$ cat config.mk
export PLATFORM = asap7
export DESIGN_NAME = counter_access_port_flat
export DESIGN_NICKNAME = d
export VERILOG_FILES = /design/src/rtl/counter_access_port_if.sv /design/src/rtl/counter_access_port.sv /design/src/flat_wrapper.sv
export SDC_FILE = /design/constraint.sdc
export NUM_CORES = 1
export LEC_CHECK = 0
export BUFFER_PORTS_ARGS = -buffer_cell BUFx2_ASAP7_75t_R
export CORE_ASPECT_RATIO = 1.2
export CORE_MARGIN = 1
export CORE_UTILIZATION = 40
export CORNER = BC
export CTS_CLUSTER_DIAMETER = 5
export DETAILED_ROUTE_END_ITERATION = 10
export PLACE_DENSITY = 0.61
export SLEW_MARGIN = 20
export SYNTH_ARGS = -nofsm -noshare
export SYNTH_HDL_FRONTEND = slang
export SYNTH_SLANG_ARGS = --single-unit
$ cat constraint.sdc
# times in ps, capacitances in fF
create_clock -name clk -period 240 [get_ports clk]
set_input_delay 12 -clock clk [delete_from_list [all_inputs] [get_ports clk]]
set_output_delay 12 -clock clk [all_outputs]
set_load 5 [all_outputs]
$ cat src/rtl/counter_access_port_if.sv
// counter_access_port_if
//   CPU-side bus of one 8254 counter channel: write/read strobes, write data,
//   and registered read data.
//   Modports:
//     master - CPU side: drives cw_wr, data_wr, data_rd, din; reads dout
//     slave  - channel side: reads the strobes and din; drives dout
interface counter_access_port_if;
    logic       cw_wr;    // din is a control word for this channel
    logic       data_wr;  // din is a count byte
    logic       data_rd;  // read one count byte
    logic [7:0] din;
    logic [7:0] dout;

    modport master (output cw_wr, data_wr, data_rd, din, input dout);
    modport slave  (input cw_wr, data_wr, data_rd, din, output dout);
endinterface

$ cat src/rtl/counter_access_port.sv
// counter_access_port
//   Bus-side access logic for one 8254 counter channel. Decodes control
//   words (RW field and latch command), assembles count-byte writes into a
//   16-bit count with a one-cycle load pulse, and returns live or latched
//   count bytes according to the programmed RW mode.
//
//   Ports:
//     clk, rst       clock; synchronous active-low reset
//     bus            counter_access_port_if.slave (strobes, din, dout)
//     current_count  live count from the counter core
//     load           one-cycle pulse to the core
//     new_count      assembled count, held after the load pulse
//     rw_mode        current RW access mode
//     count_hold     (only with COUNT_WRITE_HOLD_EN) freezes the core
//                    between the two bytes of a mode-11 write
//
//   Optional feature macro: COUNT_WRITE_HOLD_EN
module counter_access_port #(
    parameter logic [1:0] RESET_RW = 2'b11
) (
    input  logic                   clk,
    input  logic                   rst,
    counter_access_port_if.slave   bus,
    input  logic [15:0]            current_count,
    output logic                   load,
    output logic [15:0]            new_count,
    output logic [1:0]             rw_mode
`ifdef COUNT_WRITE_HOLD_EN
    ,
    output logic                   count_hold
`endif
);

    localparam logic [1:0] RW_LSB  = 2'b01;
    localparam logic [1:0] RW_MSB  = 2'b10;
    localparam logic [1:0] RW_BOTH = 2'b11;

    logic        wr_ptr;     // 0: next byte is LSB, 1: next byte is MSB
    logic        rd_ptr;
    logic [7:0]  lsb_hold;
    logic        latched;
    logic [15:0] latch_reg;

    logic [1:0]  rw_field;
    logic [15:0] rd_src;
    logic        rd_hi;
    logic        rd_last;
    logic        latched_after_rd;

    always_comb begin
        rw_field = bus.din[5:4];
        rd_src   = latched ? latch_reg : current_count;
        rd_hi    = (rw_mode == RW_MSB) || ((rw_mode == RW_BOTH) && rd_ptr);
        // The read that returns the final byte of the mode consumes the latch.
        rd_last  = (rw_mode != RW_BOTH) || rd_ptr;
        // A simultaneous latch command sees the flag as left by the read.
        latched_after_rd = latched && !(bus.data_rd && rd_last);
    end

    always_ff @(posedge clk) begin
        if (!rst) begin
            rw_mode   <= RESET_RW;
            bus.dout  <= 8'h00;
            load      <= 1'b0;
            new_count <= 16'h0000;
            wr_ptr    <= 1'b0;
            rd_ptr    <= 1'b0;
            lsb_hold  <= 8'h00;
            latched   <= 1'b0;
            latch_reg <= 16'h0000;
        end else begin
            load <= 1'b0;

            // Read path runs on pre-command state; a control word in the
            // same cycle overrides the pointer/flag updates below.
            if (bus.data_rd) begin
                bus.dout <= rd_hi ? rd_src[15:8] : rd_src[7:0];
                if (rw_mode == RW_BOTH)
                    rd_ptr <= ~rd_ptr;
            end
            latched <= latched_after_rd;

            if (bus.cw_wr) begin
                if (rw_field != 2'b00) begin
                    rw_mode <= rw_field;
                    wr_ptr  <= 1'b0;  // discards a half-written count
                    rd_ptr  <= 1'b0;
                    latched <= 1'b0;
                end else if (!latched_after_rd) begin
                    latch_reg <= current_count;
                    latched   <= 1'b1;
                end
            end else if (bus.data_wr) begin
                case (rw_mode)
                    RW_LSB: begin
                        new_count <= {8'h00, bus.din};
                        load      <= 1'b1;
                    end
                    RW_MSB: begin
                        new_count <= {bus.din, 8'h00};
                        load      <= 1'b1;
                    end
                    default: begin
                        if (!wr_ptr) begin
                            lsb_hold <= bus.din;
                            wr_ptr   <= 1'b1;
                        end else begin
                            new_count <= {bus.din, lsb_hold};
                            wr_ptr    <= 1'b0;
                            load      <= 1'b1;
                        end
                    end
                endcase
            end
        end
    end

`ifdef COUNT_WRITE_HOLD_EN
    // wr_ptr is high exactly from the cycle after a mode-11 LSB write until
    // the MSB write edge (the load cycle), and is cleared by a mode-setting
    // control word or reset, which is the required hold window.
    assign count_hold = wr_ptr;
`endif

endmodule

$ cat src/flat_wrapper.sv
// flat-port wrapper written by rule: the top's interface ports become plain ports
module counter_access_port_flat 
#(
    parameter logic [1:0] RESET_RW = 2'b11
)
  (clk, rst, current_count, load, new_count, rw_mode, bus_cw_wr, bus_data_wr, bus_data_rd, bus_din, bus_dout);
  counter_access_port_if bus_i ();
  input  logic clk;
  input  logic rst;
  input  logic [15:0] current_count;
  output logic load;
  output logic [15:0] new_count;
  output logic [1:0] rw_mode;
  input wire logic [$bits(bus_i.cw_wr)-1:0] bus_cw_wr;
  input wire logic [$bits(bus_i.data_wr)-1:0] bus_data_wr;
  input wire logic [$bits(bus_i.data_rd)-1:0] bus_data_rd;
  input wire logic [$bits(bus_i.din)-1:0] bus_din;
  output wire logic [$bits(bus_i.dout)-1:0] bus_dout;
  assign bus_i.cw_wr = bus_cw_wr;
  assign bus_i.data_wr = bus_data_wr;
  assign bus_i.data_rd = bus_data_rd;
  assign bus_i.din = bus_din;
  assign bus_dout = bus_i.dout;
  counter_access_port #(.RESET_RW(RESET_RW)) u_core (.clk(clk), .rst(rst), .bus(bus_i), .current_count(current_count), .load(load), .new_count(new_count), .rw_mode(rw_mode));
endmodule
Word-level counts from Yosys, hierarchy flattened
Index checks and enable logic that the tools add are counted.

cells by class
  equality and inequality tests = 6
  multiplexer cells = 17
  bitwise gates (word level) = 8
  reductions and logical operators = 16

operator list
  kind                                                   number
  two-way mux 16 bit                                     2
  case mux 16 bit (2 select lines)                       1
  two-way mux 1 bit                                      13
  AND reduction 3 bit                                    3
  two-way mux 8 bit                                      1
  inverter 1 bit                                         8
  == test 2 bit, second input constant                   2
  inequality test 2 x 1 -> 1 bit, second input constant  2
  AND reduction 4 bit                                    1
  nonzero test 2 bit                                     2
  logical AND 1 bit                                      3
  nonzero test 3 bit                                     1
  OR reduction 3 bit                                     1
  == test 2 x 1 -> 1 bit, second input constant          1
  logical OR 1 bit                                       2
  inequality test 2 bit, second input constant           1
  AND reduction 2 bit                                    1
  OR reduction 2 bit                                     1
  zero test 1 bit                                        1

storage, ports and cells
  register bits after elaboration = 54
  input port bits = 29

Depth between registers and ports, before layout
Gate-level depths: netlist of the first run.

  depth in word-level cells = 7
  gate-level depth with buffers = 7

Worst setup path before layout of the first run
No wires, ideal clock.

  path type = register to register
  from = reg u_core.rw_mode[1]
  to = reg u_core.latch_reg[0]
  setup time = 10.1 ps
  arrival = 189.2 ps
  data required time = 229.9 ps
  setup slack = 40.7 ps
  cell stages (with the launch flop) = 8
  path buffers = 3
  period minus slack after synthesis = 199.3 ps
  path through = DFFHQNx1 -> BUFx6f -> OR2x2 -> BUFx6f -> OAI21x1 -> AOI211x1 -> BUFx6f -> OA211x2

on the way
  longest elaborated chain between the ends = 7

RTL lines
  what                                  line                       text
  from (decl)                           counter_access_port.sv:27  output logic [1:0] rw_mode
  from (signal assigned)                counter_access_port.sv:85  rw_mode <= rw_field;
  inequality test 2 bit                 counter_access_port.sv:55  rd_last = (rw_mode != RW_BOTH) || rd_ptr;
  logical OR 1 bit                      counter_access_port.sv:55
  logical AND 1 bit                     counter_access_port.sv:57  latched_after_rd = latched && !(bus.data_rd && rd_last);
  zero test 1 bit                       counter_access_port.sv:57
  logical AND 1 bit                     counter_access_port.sv:57
  inverter 1 bit (no source line)       --
  AND reduction 3 bit (no source line)  --
  to (signal assigned)                  counter_access_port.sv:90  latch_reg <= current_count;
  to (decl)                             counter_access_port.sv:42  logic [15:0] latch_reg;

No other way between the ends.
A chain may end at the register's enable or synchronous reset.

Worst setup path after layout of the first run
  from = reg u_core.rw_mode[1]
  to = reg u_core.lsb_hold[5]

on the way
  longest elaborated chain between the ends = 4
  elaborated cells between the ends (all ways) = 5

RTL lines
  what                                                            line                        text
  == test 2 x 1 -> 1 bit / == test 2 bit (equally long branches)  counter_access_port.sv:94   case (rw_mode)
  OR reduction 2 bit (no source line) (*)                         --
  inverter 1 bit (no source line) (*)                             --
  AND reduction 4 bit (no source line) (*)                        --
  to (signal assigned)                                            counter_access_port.sv:105  lsb_hold <= bus.din;
  to (decl)                                                       counter_access_port.sv:40   logic [7:0] lsb_hold;

Mark *: on every way between the ends. The rest lies on a longest branch, timed or not.

==> results.json, run 1 <==
{
  "synthArstFlopShare": 0,
  "ctsHtreeMaxLevel": 2,
  "dieArea_um2": 146,
  "via_count": 3016,
  "cts_tree": "done",
  "grt_use_m2": 0.162,
  "cts-resized-gates": 0,
  "postCtsSetupRepairBufs": 0,
  "syn_inst": 316,
  "post_synth_num_cell_types": 27,
  "setup_violations": 0,
  "p_leak_nw": 28.2,
  "fill_cells": 551,
  "synthTopCellsByArea": "DFFHQNx1 (39%), OA211x2 (9.2%), INVx1 (5.8%)",
  "maxCapViolations": 0,
  "skew_ps": 2.90,
  "totalWireLength_um": 862,
  "cts_buffers": 5,
  "clkLatencyLatePin_ps": 44,
  "worstMarginPinSlew_ps": 105,
  "p_sw_uw": 220,
  "seq_area_um2": 15.7,
  "grt.m4_usage": 0.0265,
  "drt-initial-drc-count": 80,
  "p_comb_frac": 0.233,
  "ir_drop_uv": 4510,
  "ant_nets": 0,
  "fin_nets": 417,
  "portBuffers": 55,
  "via_per_inst": 6.43,
  "ys_seq_elements": 54,
  "hold_end": "u_core.lsb_hold[0]$_SDFFE_PN0P_",
  "synth_comb_area_leader": "compound AO/OA/AOI/OAI gates",
  "dp_hpwl_um": 578,
  "synth_top_area_cell": "DFFHQNx1",
  "fin_crit_sh": 0.847,
  "io_pins": 56,
  "placed_cell_area_um2": 45.6,
  "synth_fp_nets": 345,
  "routedWlPerCell_um": 1.84,
  "synth_flop_cell": "DFFHQNx1",
  "worst_hold_slack_ps": 1.36,
  "tns_ps": 0,
  "synth-adder-area-share": 0.00322,
  "netlist_area_um2": 40.8,
  "synth_seq_area_share": 0.386,
  "clk_pin_slew_ps": 23,
  "pre_cts_ws_ps": 36.9,
  "status": "finished, final reports clean",
  "dr.pass1.iters": 3,
  "holdPathStages": 3,
  "drive_above_1_share": 0.422,
  "hp-class": "in -> reg",
  "r2r_cells": 4,
  "netlist.area_leader.share": 0.386,
  "rrSetupSlack_ps": 37,
  "top_usage_layer": "M2",
  "synthXorXnorAreaFrac": 0.00787,
  "fp.coreArea_um2": 99.1,
  "grt_use_total": 0.0741,
  "grtUsagem3": 0.147,
  "fin_crit_ps": 203,
  "crit_type": "reg -> reg",
  "power.internal_uw": 530,
  "arrival_ps": 239,
  "hold_viol": 0,
  "sw_frac_of_total": 0.293,
  "rows": 40,
  "reg2reg_to": "u_core.lsb_hold[5]$_SDFFE_PN0P_",
  "start_util": 0.411,
  "grt_first_pass_wirelength_um": 1380,
  "die_h_um": 13.1,
  "yosys.area_share.simple": 0.140,
  "grt_max_degree": 43,
  "gp_congestion": 0.528,
  "path_max_fanout": 17,
  "r2r-start": "u_core.rw_mode[1]$_SDFFE_PN1P_",
  "required_ps": 276,
  "gr-total-overflow": 0,
  "die_w_um": 11.2,
  "finalInstanceArea_um2": 48.6,
  "p_per_area_nw_per_um2": 15400,
  "post-route-util": 0.490,
  "min_from": "bus_din[0]",
  "cts_sinks": 54,
  "drc": 0,
  "diodes": 0,
  "yosysWarnings": 1,
  "grt_setup_unrepaired": "no",
  "finalWorstSetupSlack_ps": 36.6,
  "p_clk_frac": 0.268,
  "seq_power_share": 0.499,
  "syn_to_final_growth_pct": 19.3,
  "fmax_mhz": 4920,
  "startpoint_type": "register",
  "synth_compound_area_frac": 0.351,
  "relSlewSlack": 0.671,
  "multi_input_area_um2": 20.5,
  "cts_root_buffer": "BUFx4",
  "crit_path_end_kind": "register",
  "grt_pass1_vias": 2884,
  "cts.path.max_buffers": 2,
  "slew_viol_final": 0,
  "avgSynthCellArea_um2": 0.129,
  "yosys-top-cells-count": "DFFHQNx1 (54), INVx1 (54), OA211x2 (32), AO21x1 (25)"
}
==> placed cells by master (no fill, tap or decap) <==
cell type,count
OA211x2,32
OA31x2,8
MAJx2,1
AOI21x1,1
XOR2x2,1
NOR2x1,15
OA21x2,14
AOI221x1,1
OAI21x1,3
BUFx6f,1
AO22x1,8
BUFx4,5
BUFx12,1
AO21x1,25
OA22x2,4
AO221x1,1
BUFx3,6
INVx5,1
OR3x1,22
OR2x2,2
OAI22x1,8
OR4x1,1
AND3x1,3
DFFHQNx1,54
AND4x1,1
NAND2x1,19
BUFx2,85
INVx1,54
AND2x2,2
AOI211x1,9
XNOR2x2,1
==> worst max path at each step <==
stage / startpoint / end / slack, ps / cells past startpoint
after global placement: u_core.rw_mode[1]$_SDFFE_PN1P_ / u_core.lsb_hold[1]$_SDFFE_PN0P_ / 40 / 4
after CTS: u_core.rw_mode[1]$_SDFFE_PN1P_ / u_core.lsb_hold[5]$_SDFFE_PN0P_ / 38 / 4
final: u_core.rw_mode[1]$_SDFFE_PN1P_ / u_core.lsb_hold[5]$_SDFFE_PN0P_ / 37 / 4
after global routing: u_core.rw_mode[1]$_SDFFE_PN1P_ / u_core.lsb_hold[4]$_SDFFE_PN0P_ / 31 / 4
after detailed placement: u_core.rw_mode[1]$_SDFFE_PN1P_ / u_core.lsb_hold[4]$_SDFFE_PN0P_ / 37 / 4
after floorplan: u_core.rw_mode[1]$_SDFFE_PN1P_ / u_core.latch_reg[0]$_SDFFE_PN0P_ / 41 / 7
==> through the flow <==
stage	power (mW)	cells
6_report	0.750	469
5_1_grt	0.772	469
4_1_cts	0.753	468
3_5_place_dp	0.553	432
3_3_place_gp	0.552	432
2_1_floorplan	0.523	316
==> power groups by stage <==
stage	clock (mW)	sequential [mW]	combinational, mW
finish	0.201	0.374	0.175
global route	0.212	0.375	0.184
CTS	0.203	0.374	0.176
detailed placement	0	0.388	0.165
global placement	0	0.388	0.164
floorplan	0	0.385	0.138
==> per-layer routing <==
| metal | wire [µm] | share of wire | vias up |
|---|---|---|---|
| M6 | 0 | 0 | 0 |
| M7 | 0 | 0 | - |
| M3 | 417 | 0.48 | 170 |
| M2 | 326 | 0.38 | 1582 |
| M1 | - | - | 1228 |
| M5 | 39 | 0.045 | 0 |
| M4 | 80 | 0.093 | 36 |
==> cell type report <==
type / instances / share of cell area
clock buffers: 7 / 0.0168
clock inverters: 1 / 0.00210
multi-input cells: 182 / 0.421
well taps: 80 / 0.0480
flip-flops and latches: 54 / 0.324
inverters: 54 / 0.0486
repair buffers: 91 / 0.140
==> critical path, stage by stage, from the launching register on <==
cell and delay, ps:
DFFHQNx1 57, XOR2x2 30, OR4x1 65, NAND2x1 18
OA211x2 22
==> repair_timing <==
action / in CTS / in global routing
hold buffers: 28 / 1
hold endpoints to repair: 37 / 1
setup endpoints to repair: 0 / 0
==> cells by family after synthesis <==
| kind of cell | count (synthesis) |
|---|---|
| XOR/XNOR | 2 |
| flip-flops | 54 |
| AND/OR/NAND/NOR | 65 |
| buffers and inverters | 80 |
| adder cells (fa/ha/maj) | 1 |
| AO/OA/AOI/OAI | 114 |
(Power assumes the default switching activity.)
==> run 2, diff against run 1 <==
--- a/config.mk
+++ b/config.mk
@@ -12,7 +12,7 @@
 export CORNER = BC
 export CTS_CLUSTER_DIAMETER = 5
 export DETAILED_ROUTE_END_ITERATION = 10
-export PLACE_DENSITY = 0.61
+export PLACE_DENSITY = 0.63
 export SLEW_MARGIN = 20
 export SYNTH_ARGS = -nofsm -noshare
 export SYNTH_HDL_FRONTEND = slang
==> constraint.sdc (replaced) <==
# times in ps, capacitances in fF
create_clock -name clk -period 185 [get_ports clk]
set_input_delay 9.25 -clock clk [delete_from_list [all_inputs] [get_ports clk]]
set_output_delay 9.25 -clock clk [all_outputs]
set_load 5 [all_outputs]
==> run 2 against run 1 <==
- worst hold slack better by 0.52 ps
- via count grew 2.3%
- die area did not move
- critical path depth grew 1
- cell area grew 3.0%
- count of clock-buffer cells in the layout stayed put
- worst setup slack got worse by 31 ps
- largest cell class unchanged
==> results.json, run 2 (same netlist as run 1, synthesis figures left out) <==
{
  "status": "finished, final reports clean",
  "startpoint_type": "register",
  "dr.pass1.iters": 4,
  "min_from": "bus_din[4]",
  "path_buf_inv": 1,
  "grt_first_pass_wirelength_um": 1390,
  "p_total_mw": 1.02,
  "dp_hpwl_um": 581,
  "cts_tree": "done",
  "critPathLaunch": "u_core.rw_mode[1]$_SDFFE_PN1P_",
  "worstMarginPinSlew_ps": 84.3,
  "totalWireLength_um": 864,
  "crit_type": "reg -> reg",
  "arrival_ps": 216,
  "fp.coreArea_um2": 99.1,
  "ir_drop_uv": 6140,
  "ant_nets": 0,
  "rows": 40,
  "hp-class": "in -> reg",
  "routedWlPerCell_um": 1.79,
  "rrSetupSlack_ps": 5,
  "fill_cells": 548,
  "diodes": 0,
  "skew_ps": 2.64,
  "die_h_um": 13.1,
  "path_cells": "OR2x2 -> OAI21x1 -> BUFx3 -> AO21x1 -> OA211x2",
  "crit_path_max_incr_delay_ps": 55,
  "hold_viol": 0,
  "via_per_inst": 6.39,
  "wl_m2_um": 320,
  "crit_path_end_kind": "register",
  "start_util": 0.411,
  "grt_setup_unrepaired": "no",
  "hold_end": "u_core.lsb_hold[4]$_SDFFE_PN0P_",
  "required_ps": 222,
  "dieArea_um2": 146,
  "ctsHtreeMaxLevel": 2,
  "cts_buffers": 5,
  "crit_slowest_cell": "DFFHQNx1",
  "p_per_area_nw_per_um2": 20300,
  "grt_pass1_vias": 2911,
  "reg2reg_to": "u_core.latch_reg[7]$_SDFFE_PN0P_",
  "route.top_layer_used": "M5",
  "grt_use_total": 0.0740,
  "via_count": 3085,
  "setup_violations": 0,
  "fmax_mhz": 5570,
  "p_leak_nw": 29.8,
  "drc": 0,
  "maxCapViolations": 0,
  "worst_hold_slack_ps": 1.87,
  "mostFrequentLayoutCell": "BUFx2",
  "cpLargestDelayFamily": "flip-flops",
  "path_max_fanout": 17,
  "dr_wl_m4_um": 79,
  "postCtsSetupRepairBufs": 0,
  "relSlewSlack": 0.737,
  "drive_above_1_share": 0.442,
  "holdPathStages": 3,
  "cts_sinks": 54,
  "wl_m3_um": 429,
  "r2r_cells": 5,
  "gr-total-overflow": 0,
  "hold_buffers": 33,
  "clkLatencyLatePin_ps": 45,
  "clk_pin_slew_ps": 22,
  "layout_common_cells": "BUFx2 (92), INVx1 (54), DFFHQNx1 (54)",
  "grt_max_degree": 50,
  "r2r-start": "u_core.rw_mode[1]$_SDFFE_PN1P_",
  "slew_viol_final": 0,
  "io_pins": 56,
  "fin_crit_ps": 180,
  "drt-initial-drc-count": 126,
  "syn_to_final_growth_pct": 22.9,
  "cts_root_buffer": "BUFx4",
  "die_w_um": 11.2,
  "cts.path.max_buffers": 2,
  "fin_nets": 431,
  "gp_congestion": 0.534,
  "portBuffers": 55,
  "fin_crit_sh": 0.970,
  "cts-resized-gates": 0
}
==> run 2: area by class of cell <==
class	count	area, µm²	share of cell area
clock inverters	1	0.0729	0.00146
clock buffers	7	1.02	0.0204
well taps	80	2.33	0.0466
repair buffers	105	8.09	0.162
inverters	54	2.36	0.0472
multi-input cells	182	20.5	0.408
flip-flops and latches	54	15.7	0.314
==> run 2: worst max path at each step <==
| stage | to | cells after the start |
|---|---|---|
| after detailed placement | u_core.lsb_hold[6]$_SDFFE_PN0P_ | 5 |
| final | u_core.latch_reg[7]$_SDFFE_PN0P_ | 5 |
| after global placement | u_core.lsb_hold[0]$_SDFFE_PN0P_ | 5 |
| after floorplan | u_core.latch_reg[10]$_SDFFE_PN0P_ | 7 |
| after global routing | u_core.lsb_hold[6]$_SDFFE_PN0P_ | 5 |
| after CTS | u_core.lsb_hold[1]$_SDFFE_PN0P_ | 5 |
==> run 2: metrics by stage <==
step	setup WS (ps)	cells	area, µm²	util	setup TNS (ps)
after floorplan	-9.78	316	40.8	-	-97.8
after global placement	6.95	439	46.4	0.468	0
after detailed placement	5.08	439	46.4	0.468	0
after CTS	7.53	480	49.9	0.503	0
after global routing	1.60	483	50.1	0.505	0
final	5.47	483	50.1	0.505	0
==> run 2: layer usage <==
| metal | up-vias | track usage |
|---|---|---|
| M7 | - | 0 |
| M6 | 0 | 0 |
| M1 | 1256 | - |
| M3 | 168 | 0.154 |
| M2 | 1628 | 0.153 |
| M4 | 33 | 0.0278 |
| M5 | 0 | 0.0256 |
==> run 2: where the power goes <==
| group | total (mW) | switching (mW) | internal (mW) | leakage (nW) |
|---|---|---|---|---|
| registers | 0.485 | 0.0159 | 0.469 | 8.75 |
| clock network | 0.295 | 0.148 | 0.147 | 0.930 |
| logic | 0.238 | 0.125 | 0.113 | 20.1 |
| total | 1.02 | 0.288 | 0.729 | 29.8 |
==> run 2: worst register-to-register path, delay by kind of cell, from the launching register on <==
family,cells,stage delay [ps]
compound gates,3,57
buf+inv,1,27
flops,1,55
simple gates,1,33
==> run 3, diff against run 2 <==
--- a/config.mk
+++ b/config.mk
@@ -6,13 +6,15 @@
 export NUM_CORES = 1
 export LEC_CHECK = 0
 export BUFFER_PORTS_ARGS = -buffer_cell BUFx2_ASAP7_75t_R
+export CELL_PAD_IN_SITES_DETAIL_PLACEMENT = 0
+export CELL_PAD_IN_SITES_GLOBAL_PLACEMENT = 1
 export CORE_ASPECT_RATIO = 1.2
 export CORE_MARGIN = 1
 export CORE_UTILIZATION = 40
 export CORNER = BC
 export CTS_CLUSTER_DIAMETER = 5
 export DETAILED_ROUTE_END_ITERATION = 10
-export PLACE_DENSITY = 0.63
+export PLACE_DENSITY = 0.77
 export SLEW_MARGIN = 20
 export SYNTH_ARGS = -nofsm -noshare
 export SYNTH_HDL_FRONTEND = slang
==> run 3 against run 2 <==
- total power down 2.0%
- clock skew grew 0.17 ps
- fmax increased by 1.1%
- die area stayed put
- critical endpoint is now u_core.bus.dout[1]$_SDFFE_PN0P_
- largest cell class unchanged
==> results.json, run 3 (same netlist as run 1, synthesis figures left out) <==
{
  "cts_buffers": 5,
  "dr_wl_m4_um": 68,
  "sw_frac_of_total": 0.279,
  "io_pins": 56,
  "layout_common_cells": "BUFx2 (88), INVx1 (54), DFFHQNx1 (54)",
  "grt_setup_unrepaired": "no",
  "seq_power_share": 0.485,
  "totalWireLength_um": 853,
  "gr-total-overflow": 0,
  "drive_above_1_share": 0.436,
  "relSlewSlack": 0.748,
  "rows": 40,
  "hold_viol": 0,
  "portBuffers": 55,
  "syn_to_final_growth_pct": 21.9,
  "grt_first_pass_wirelength_um": 1380,
  "tns_ps": 0,
  "power.internal_uw": 719,
  "dr.pass1.iters": 4,
  "dieArea_um2": 146,
  "cts_tree": "done",
  "setup_violations": 0,
  "skew_ps": 2.80,
  "fin_crit_ps": 178,
  "grt_pass1_vias": 2844,
  "routedWlPerCell_um": 1.78,
  "fmax_mhz": 5630,
  "p_total_uw": 997,
  "placed_cell_area_um2": 46.3,
  "die_h_um": 13.1,
  "dp_hpwl_um": 585,
  "wl_m3_um": 423,
  "path_max_fanout": 16,
  "p_per_area_nw_per_um2": 20100,
  "hp-class": "in -> reg",
  "drc": 0,
  "ir_drop_uv": 6400,
  "worstMarginPinSlew_ps": 80.5,
  "ant_nets": 0,
  "fin_crit_sh": 0.960,
  "drt-initial-drc-count": 115,
  "fp.coreArea_um2": 99.1,
  "status": "finished, final reports clean",
  "grt_use_total": 0.0736,
  "cts_root_buffer": "BUFx4",
  "required_ps": 224,
  "via_count": 3044,
  "ctsHtreeMaxLevel": 2,
  "post-route-util": 0.501,
  "cts.path.max_buffers": 2,
  "wl_m2_um": 337,
  "cts_sinks": 54,
  "slew_viol_final": 0,
  "gp_congestion": 0.515,
  "p_comb_frac": 0.238,
  "clkLatencyLatePin_ps": 44,
  "startpoint_type": "register",
  "via_per_inst": 6.35,
  "diodes": 0,
  "start_util": 0.411,
  "fin_nets": 428,
  "crit_slowest_cell": "DFFHQNx1",
  "mostFrequentLayoutCell": "BUFx2",
  "p_clk_frac": 0.277,
  "die_w_um": 11.2,
  "p_sw_uw": 278,
  "finalInstanceArea_um2": 49.7,
  "clk_pin_slew_ps": 22,
  "crit_path_max_incr_delay_ps": 40,
  "maxCapViolations": 0,
  "grt_max_degree": 37,
  "p_leak_nw": 29.4,
  "arrival_ps": 216,
  "crit_type": "reg -> reg",
  "cts-resized-gates": 0,
  "path_cells": "BUFx3 -> INVx1 -> OA21x2 -> OA211x2 -> OA31x2 -> BUFx2",
  "crit_path_end_kind": "register"
}
==> run 3: cell types whose count changed in the layout (fill, tap and decap cells not counted) <==
cell    previous run  this run
BUFx24             1         0
INVx3              1         0
BUFx2             92        88
BUFx3             10        11
BUFx12             0         2
BUFx6f             4         3
==> run 3: path summary, 6_finish.rpt <==
| kind | endpoint | slack, ps | from | cells after the start |
|---|---|---|---|---|
| worst max-delay path | u_core.bus.dout[1]$_SDFFE_PN0P_ | 7 | u_core.rw_mode[1]$_SDFFE_PN1P_ | 6 |
| worst min-delay path | u_core.bus.dout[6]$_SDFFE_PN0P_ | 2 | current_count[14] | 3 |
| worst max register to register | u_core.bus.dout[1]$_SDFFE_PN0P_ | 7 | u_core.rw_mode[1]$_SDFFE_PN1P_ | 6 |
| worst min register to register | u_core.new_count[6]$_SDFFE_PN0P_ | 36 | u_core.new_count[6]$_SDFFE_PN0P_ | 1 |
==> run 3: power groups by stage <==
stage          Combinational [mW]  Sequential [mW]  Clock, mW
5_1_grt                     0.248            0.485      0.291
3_5_place_dp                0.220            0.502          0
2_1_floorplan               0.179            0.500          0
6_report                    0.237            0.484      0.276
4_1_cts                     0.237            0.484      0.281
3_3_place_gp                0.220            0.502          0
==> run 3: per-layer routing <==
| layer | vias up | part of all wire | track usage |
|---|---|---|---|
| M7 | - | 0 | 0 |
| M6 | 0 | 0 | 0 |
| M5 | 0 | 0.028 | 0.0201 |
| M4 | 28 | 0.080 | 0.0239 |
| M3 | 139 | 0.50 | 0.152 |
| M2 | 1628 | 0.40 | 0.162 |
| M1 | 1249 | - | - |
==> run 3: area by class of cell <==
type	count	area, µm²
Timing Repair Buffer	102	7.81
Inverter	54	2.36
Fill cell	541	49.5
Clock buffer	7	0.977
Sequential cell	54	15.7
Multi-Input combinational cell	182	20.5
Tap cell	80	2.33
==> run 3: stage by stage <==
step                      setup slack [ps]  instances  hold WS (ps)
after floorplan                      -9.78        316          11.9
after global placement                13.6        439          27.5
after detailed placement              12.1        439          27.1
after CTS                             6.43        477         0.437
after global routing                  2.77        479         0.910
final                                 7.34        479          1.72
==> run 3: worst max-delay path: cells and delay by family (launching register included) <==
kind | cells | cell delay (ps)
buffers and inverters | 3 | 47
DFF | 1 | 40
AOI/OAI and AO/OA | 3 | 84
==> run 3: timing repair <==
action	4_1_cts	5_1_grt
hold buffers	31	2
hold endpoints to repair	30	2
setup buffers	0	0
setup endpoints to repair	0	0
